--- src/rtl/ni_packet_sender_pkg.sv ---
// Shared network-interface definitions: flit geometry and the packet sender's state encoding.
package hemps_defaults;

  localparam int TAM_FLIT   = 16;
  localparam int METADEFLIT = TAM_FLIT / 2;

  typedef logic [TAM_FLIT-1:0]   regflit;
  typedef logic [METADEFLIT-1:0] regmetadeflit;

  typedef enum logic [1:0] {
    S_IDLE,
    S_HEAD,
    S_SIZE,
    S_PAY
  } sender_state_t;

endpackage

--- src/rtl/ni_packet_sender_if.sv ---
// Descriptor, payload and router-link signals of the packet sender.
// master = the sender itself, slave = the environment feeding it and the router port it drives.
interface ni_packet_sender_if;
  import hemps_defaults::*;

  logic         req_valid;
  logic         req_ready;
  regmetadeflit req_target;
  regflit       req_size;

  logic         pay_valid;
  logic         pay_ready;
  regflit       pay_data;

  logic         clock_tx;
  logic         tx;
  regflit       data_out;
  logic         credit_i;

  modport master (
    input  req_valid, req_target, req_size,
    input  pay_valid, pay_data,
    input  credit_i,
    output req_ready, pay_ready,
    output clock_tx, tx, data_out
  );

  modport slave (
    output req_valid, req_target, req_size,
    output pay_valid, pay_data,
    output credit_i,
    input  req_ready, pay_ready,
    input  clock_tx, tx, data_out
  );

endinterface

--- src/rtl/ni_packet_sender.sv ---
// Credit-based flit transmitter: serialises header, size and payload flits into a router input port.
// Optional NI_SENDER_STALL_COUNT_EN adds a saturating stall_cycles counter output.
module ni_packet_sender
  import hemps_defaults::*;
(
  input  logic               clock,
  input  logic               reset,
  ni_packet_sender_if.master ni,
  output logic               busy,
`ifdef NI_SENDER_STALL_COUNT_EN
  output regflit             stall_cycles,
`endif
  output logic               pkt_done
);

  sender_state_t state, state_next;
  logic          tx_q, tx_d, done_d;
  regflit        data_q, data_d;
  regflit        load_cnt, load_d;
  regflit        size_q, size_d;
  logic          accept, pay_ready_w, pay_take;

  assign accept = (state == S_IDLE) && ni.req_valid;

  // The first payload flit is taken while the size flit leaves, keeping one flit per cycle.
  assign pay_ready_w = ((state == S_PAY) && (load_cnt != '0) && (!tx_q || ni.credit_i)) ||
                       ((state == S_SIZE) && ni.credit_i && (size_q != '0));
  assign pay_take    = ni.pay_valid && pay_ready_w;

  assign ni.req_ready = (state == S_IDLE);
  assign ni.pay_ready = pay_ready_w;
  assign ni.clock_tx  = clock;
  assign ni.tx        = tx_q;
  assign ni.data_out  = data_q;
  assign busy         = (state != S_IDLE);

  always_ff @(posedge clock or negedge reset) begin
    if (!reset) begin
      state    <= S_IDLE;
      tx_q     <= 1'b0;
      data_q   <= '0;
      pkt_done <= 1'b0;
      load_cnt <= '0;
      size_q   <= '0;
    end else begin
      state    <= state_next;
      tx_q     <= tx_d;
      data_q   <= data_d;
      pkt_done <= done_d;
      load_cnt <= load_d;
      size_q   <= size_d;
    end
  end

  always_comb begin
    state_next = state;
    tx_d       = tx_q;
    data_d     = data_q;
    done_d     = 1'b0;
    load_d     = load_cnt;
    size_d     = size_q;
    unique case (state)
      S_IDLE: begin
        if (ni.req_valid) begin
          size_d     = ni.req_size;
          load_d     = ni.req_size;
          tx_d       = 1'b1;
          data_d     = regflit'(ni.req_target);
          state_next = S_HEAD;
        end
      end
      S_HEAD: begin
        if (ni.credit_i) begin
          data_d     = size_q;
          state_next = S_SIZE;
        end
      end
      S_SIZE: begin
        if (ni.credit_i) begin
          if (size_q == '0) begin
            tx_d       = 1'b0;
            done_d     = 1'b1;
            state_next = S_IDLE;
          end else begin
            state_next = S_PAY;
            if (pay_take) begin
              data_d = ni.pay_data;
              tx_d   = 1'b1;
              load_d = load_cnt - 1'b1;
            end else begin
              tx_d = 1'b0;
            end
          end
        end
      end
      S_PAY: begin
        if (pay_take) begin
          data_d = ni.pay_data;
          tx_d   = 1'b1;
          load_d = load_cnt - 1'b1;
        end else if (tx_q && ni.credit_i) begin
          tx_d = 1'b0;
          if (load_cnt == '0) begin
            done_d     = 1'b1;
            state_next = S_IDLE;
          end
        end
      end
      default: state_next = S_IDLE;
    endcase
  end

`ifdef NI_SENDER_STALL_COUNT_EN
  // Counts cycles the router withholds credit from a pending flit; survives the packet end.
  always_ff @(posedge clock or negedge reset) begin
    if (!reset) begin
      stall_cycles <= '0;
    end else if (accept) begin
      stall_cycles <= '0;
    end else if (tx_q && !ni.credit_i && (stall_cycles != '1)) begin
      stall_cycles <= stall_cycles + 1'b1;
    end
  end
`endif

endmodule

--- src/flat_wrapper.sv ---
// flat-port wrapper written by rule: the top's interface ports become plain ports
module ni_packet_sender_flat import hemps_defaults::*;
  (clock, reset, busy, pkt_done, ni_req_valid, ni_req_target, ni_req_size, ni_pay_valid, ni_pay_data, ni_credit_i, ni_req_ready, ni_pay_ready, ni_clock_tx, ni_tx, ni_data_out);
  ni_packet_sender_if ni_i ();
  input  logic clock;
  input  logic reset;
  output logic busy;
  output logic pkt_done;
  input wire logic [$bits(ni_i.req_valid)-1:0] ni_req_valid;
  input wire logic [$bits(ni_i.req_target)-1:0] ni_req_target;
  input wire logic [$bits(ni_i.req_size)-1:0] ni_req_size;
  input wire logic [$bits(ni_i.pay_valid)-1:0] ni_pay_valid;
  input wire logic [$bits(ni_i.pay_data)-1:0] ni_pay_data;
  input wire logic [$bits(ni_i.credit_i)-1:0] ni_credit_i;
  output wire logic [$bits(ni_i.req_ready)-1:0] ni_req_ready;
  output wire logic [$bits(ni_i.pay_ready)-1:0] ni_pay_ready;
  output wire logic [$bits(ni_i.clock_tx)-1:0] ni_clock_tx;
  output wire logic [$bits(ni_i.tx)-1:0] ni_tx;
  output wire logic [$bits(ni_i.data_out)-1:0] ni_data_out;
  assign ni_i.req_valid = ni_req_valid;
  assign ni_i.req_target = ni_req_target;
  assign ni_i.req_size = ni_req_size;
  assign ni_i.pay_valid = ni_pay_valid;
  assign ni_i.pay_data = ni_pay_data;
  assign ni_i.credit_i = ni_credit_i;
  assign ni_req_ready = ni_i.req_ready;
  assign ni_pay_ready = ni_i.pay_ready;
  assign ni_clock_tx = ni_i.clock_tx;
  assign ni_tx = ni_i.tx;
  assign ni_data_out = ni_i.data_out;
  ni_packet_sender u_core (.clock(clock), .reset(reset), .ni(ni_i), .busy(busy), .pkt_done(pkt_done));
endmodule
--- config.mk ---
export PLATFORM = ihp-sg13g2
export DESIGN_NAME = ni_packet_sender_flat
export DESIGN_NICKNAME = d
export VERILOG_FILES = /design/src/rtl/ni_packet_sender_pkg.sv /design/src/rtl/ni_packet_sender_if.sv /design/src/rtl/ni_packet_sender.sv /design/src/flat_wrapper.sv
export SDC_FILE = /design/constraint.sdc
export NUM_CORES = 1
export LEC_CHECK = 0
export BUFFER_PORTS_ARGS = -buffer_cell sg13g2_buf_1
export CAP_MARGIN = 20
export CORE_MARGIN = 20
export CORE_UTILIZATION = 40
export CTS_BUF_LIST = sg13g2_buf_8
export CTS_CLUSTER_SIZE = 5
export DETAILED_ROUTE_END_ITERATION = 12
export PLACE_DENSITY_LB_ADDON = 0.15
export REMOVE_ABC_BUFFERS = 1
export SETUP_SLACK_MARGIN = 0.2
export SLEW_MARGIN = 0
export SYNTH_ARGS = -nofsm -noshare
export SYNTH_HDL_FRONTEND = slang
export SYNTH_SLANG_ARGS = --single-unit
--- constraint.sdc ---
create_clock -name clock -period 1.55 [get_ports clock]
set_input_delay 0.0775 -clock clock [delete_from_list [all_inputs] [get_ports clock]]
set_output_delay 0.0775 -clock clock [all_outputs]
set_load 0.005 [all_outputs]
# Word level (Yosys, flattened, before mapping)
# Cells that the tools add are included.
# Widths: inputs -> output; s select.
dict set report totals {
  register_bits 52
  input_bits 45
  output_inout_bits 22
}
dict set report op_classes {
  n_mux 32
  eq_ne 11
  reduce_logical 21
  n_addsub 1
}
# operator n
set ops {}
lappend ops {{$mux 16} 9}
lappend ops {{$pmux 16 s4} 1}
lappend ops {{$pmux 16 s3} 1}
lappend ops {{$logic_not 16->1} 2}
lappend ops {{$reduce_bool 16->1} 2}
lappend ops {{$sub 16x1->16 const B} 1}
lappend ops {{$mux 2} 7}
lappend ops {{$ne 2x2->1 const B} 7}
lappend ops {{$reduce_and 4->1} 3}
lappend ops {{$mux 1} 11}
lappend ops {{$pmux 2 s4} 1}
lappend ops {{$logic_and 1x1->1} 6}
lappend ops {{$reduce_and 6->1} 1}
lappend ops {{$eq 2x2->1 const B} 2}
lappend ops {{$ne 3x2->1 const B} 1}
lappend ops {{$pmux 1 s3} 1}
lappend ops {{$reduce_bool 3->1} 1}
lappend ops {{$eq 2x1->1 const B} 1}
lappend ops {{$logic_not 2->1} 1}
lappend ops {{$logic_or 1x1->1} 2}
lappend ops {{$pmux 1 s2} 1}
lappend ops {{$reduce_and 2->1} 1}
lappend ops {{$reduce_bool 2->1} 1}
lappend ops {{$logic_not 1->1} 1}

# Longest topological paths before layout
dict set report depth {
  ltp_word 9
  mapped_depth 9
  mapped_depth_nobuf 6
}

==> impl_metrics.py <==
metrics = {
    "run_status": {
        "status": "completed",
    },
    "pwr": {
        "total_leakage_power_nw": 408,
        "clockPowerShare_pct": 18.7,
        "ir_drop_v": 0.00829,
        "p_int_w": 0.00388,
        "swShare_pct": 24.5,
        "p_seq_share_pct": 54.1,
        "switchingPower_w": 0.00126,
        "power.density_nw_per_um2": 788,
        "p_comb_share_pct": 27.2,
    },
    "final_layout": {
        "layout_commonest_cell": "buf_1",
        "final_cell_mix": "buf_1, dfrbpq_1, o21ai_1, mux2_1, nor2_1",
        "final_area_um2": 6520,
        "n_fill_cell": 743,
        "drive_gt1_share_pct": 12.7,
        "diodes": 0,
        "nNetsFinal": 485,
        "syn_to_final_growth_pct": 24.5,
    },
    "routing": {
        "vias_per_cell": 6.07,
        "drtPass1Iterations": 4,
        "drt_iter0_drc": 149,
        "drc": 0,
        "wl_mm": 11.8,
        "wl_per_cell_um": 26.6,
        "antenna_left": 0,
        "vias": 2682,
    },
    "sta": {
        "fin_setup_tns_ps": 0,
        "fin_skew_ps": 3.79,
        "worst_pin_slew_ps": 313,
        "hold_ws_ps": 33.2,
        "drv_fanout": 0,
        "slew_violations": 0,
        "setup_viol": 0,
        "grt_setup_unrepaired": "yes",
        "hold_viol_final": 0,
        "maxSlewHeadroom_pct": 87.5,
        "clock.fmax_mhz": 733,
        "period_share_pct": 88.1,
        "setup_slack_ps": 185,
        "layout_min_cycle_time_ps": 1360,
    },
    "global_route": {
        "grt_pass1_wl_mm": 18.4,
        "grt_max_degree": 9,
        "metal2_usage_pct": 17.1,
        "overflow": 0,
        "antenna_found_initial": 0,
        "grt_pass1_vias": 2771,
        "grtUsageTotal_pct": 6.77,
        "top_usage_layer": "Metal2",
        "use_metal3_pct": 10.7,
        "use_metal4_pct": 0,
    },
    "floorplanning": {
        "dieArea_um2": 23900,
        "ioPinCount": 67,
        "tapCellCount": 0,
        "row_count": 29,
        "die_w_um": 154,
        "fp.coreArea_um2": 12500,
        "die_y_um": 154,
        "initial_utilization_pct": 41.8,
    },
    "worst_setup_path": {
        "end_kind": "output pin",
        "rrSetupSlack_ps": 190,
        "crit_type": "flip-flop to output pin",
        "start_kind": "flip-flop",
        "critPathArrivalTime_ps": 1290,
        "crit_required_ps": 1470,
        "cp_max_fo": 5,
    },
    "synthesis": {
        "ys_ff_latch": 52,
        "syn_inst": 320,
        "syn_area_per_cell_um2": 16.4,
        "yosys_warnings": 1,
        "synth_seq_area_share_pct": 48.6,
        "syn-cell-area_um2": 5240,
        "yosysUniqueCellTypes": 27,
    },
    "place": {
        "io_buffers": 66,
        "dp_slack_ps": 99.4,
        "finalWeightedCongestion": 0.506,
        "dp_hpwl_mm": 9.07,
        "place_area_um2": 5890,
    },
    "flow_run": {
        "maxCapViolations": 0,
    },
    "clock_network": {
        "clk_pin_slew_ps": 30,
        "cts_tree": "done",
        "clock_latency_ps": 230,
    },
    "hold_path": {
        "hp-class": "input pin to flip-flop",
    },
}
## cell usage after synthesis
cell type  count  area (um^2)
a221oi_1       2         29.0
and2_1         6         54.4
nor2b_1       14          127
mux2_1        32          581
or2_1          5         45.4
o21ai_1       35          318
or4_1          4         58.1
buf_1         14          102
nor4_2         1         21.8
nand3_1        1         9.07
nand4_1        4         43.5
buf_4          2         29.0
nor3_1         8         72.6
nand3b_1       2         25.4
dfrbpq_1      52         2550
nor2_1        29          210
a21oi_1       24          218
a22oi_1       14          152
nor4_1        10          109
and4_1         1         14.5
nand2b_1      10         90.7
or3_1          3         38.1
a21o_1         3         38.1
inv_1         20          109
nand2_1       22          160
xor2_1         1         14.5
buf_8          1         23.6
## metal layers
metal	routed length, um	part of all wire, %
Metal3	5170	44
Metal4	264	2.2
Metal2	6340	54
Metal5	0	0
## metrics by stage
stage | total power, W | utilization [%] | instances
after global placement | 0.00397 | 47.1 | 410
final | 0.00514 | 52.1 | 442
after detailed placement | 0.00399 | 47.1 | 410
after floorplan | 0.00351 | - | 303
after global routing | 0.00541 | 52.1 | 442
after CTS | 0.00503 | 50.4 | 430
## cell families after synthesis
kind of cell	after synthesis	synth area share, %
and+or+nand+nor	120	20.6
xor gates and xnor gates	1	0.277
buffers and inverters	37	5.02
AOI/OAI and AO/OA	78	14.4
DFF	52	48.6
muxes	32	11.1
## critical path, stage by stage (launching register included)
cell and delay (ps):
dfrbpq_2 180, or4_1 210, buf_2 90, buf_8 80, nor4_2 140, a21o_2 190, a21oi_2 70, buf_1 80
## layout make-up
class	instances	area [um^2]	area share [%]
flip-flops and latches	52	2560	39.3
multi-input cells	231	2530	38.8
repair buffers	122	1010	15.4
clock buffers	13	290	4.45
inverters	20	111	1.70
clock inverters	4	21.8	0.334
## repair_timing
item / 4_1_cts / 5_1_grt
pin swaps: 7 / 7
gates resized for setup: 16 / 25
hold buffers: 0 / 0
endpoints found under the setup margin: 28 / 42
setup buffers: 4 / 12
## sequential cells by signal, summed over array words and instances (netlist names)
name                flops
u_core.load_cnt        16
u_core.ni.data_out     16
u_core.size_q          16
u_core.state            2
u_core.ni.tx            1
u_core.pkt_done         1
## final timing paths
check / start / to / cells after the start
min reg2reg: u_core.size_q[7] / u_core.size_q[7] / 2
min in group asynchronous: reset / u_core.load_cnt[5] / 1
max reg2reg: u_core.load_cnt[9] / u_core.ni.data_out[7] / 7
max: u_core.load_cnt[1] / ni_pay_ready / 7
min: ni_req_size[2] / u_core.size_q[2] / 3
max in group asynchronous: reset / u_core.ni.data_out[2] / 3
## power groups by stage
| stage | Combinational, W | Clock (W) | Sequential [W] |
|---|---|---|---|
| floorplan | 0.000754 | 0 | 0.00275 |
| CTS | 0.00126 | 0.000978 | 0.00279 |
| global placement | 0.00118 | 0.0000121 | 0.00277 |
| global route | 0.00155 | 0.00103 | 0.00283 |
| detailed placement | 0.00119 | 0.0000121 | 0.00279 |
| finish | 0.00140 | 0.000959 | 0.00278 |
Note: power is estimated with default switching activity, not from simulation.
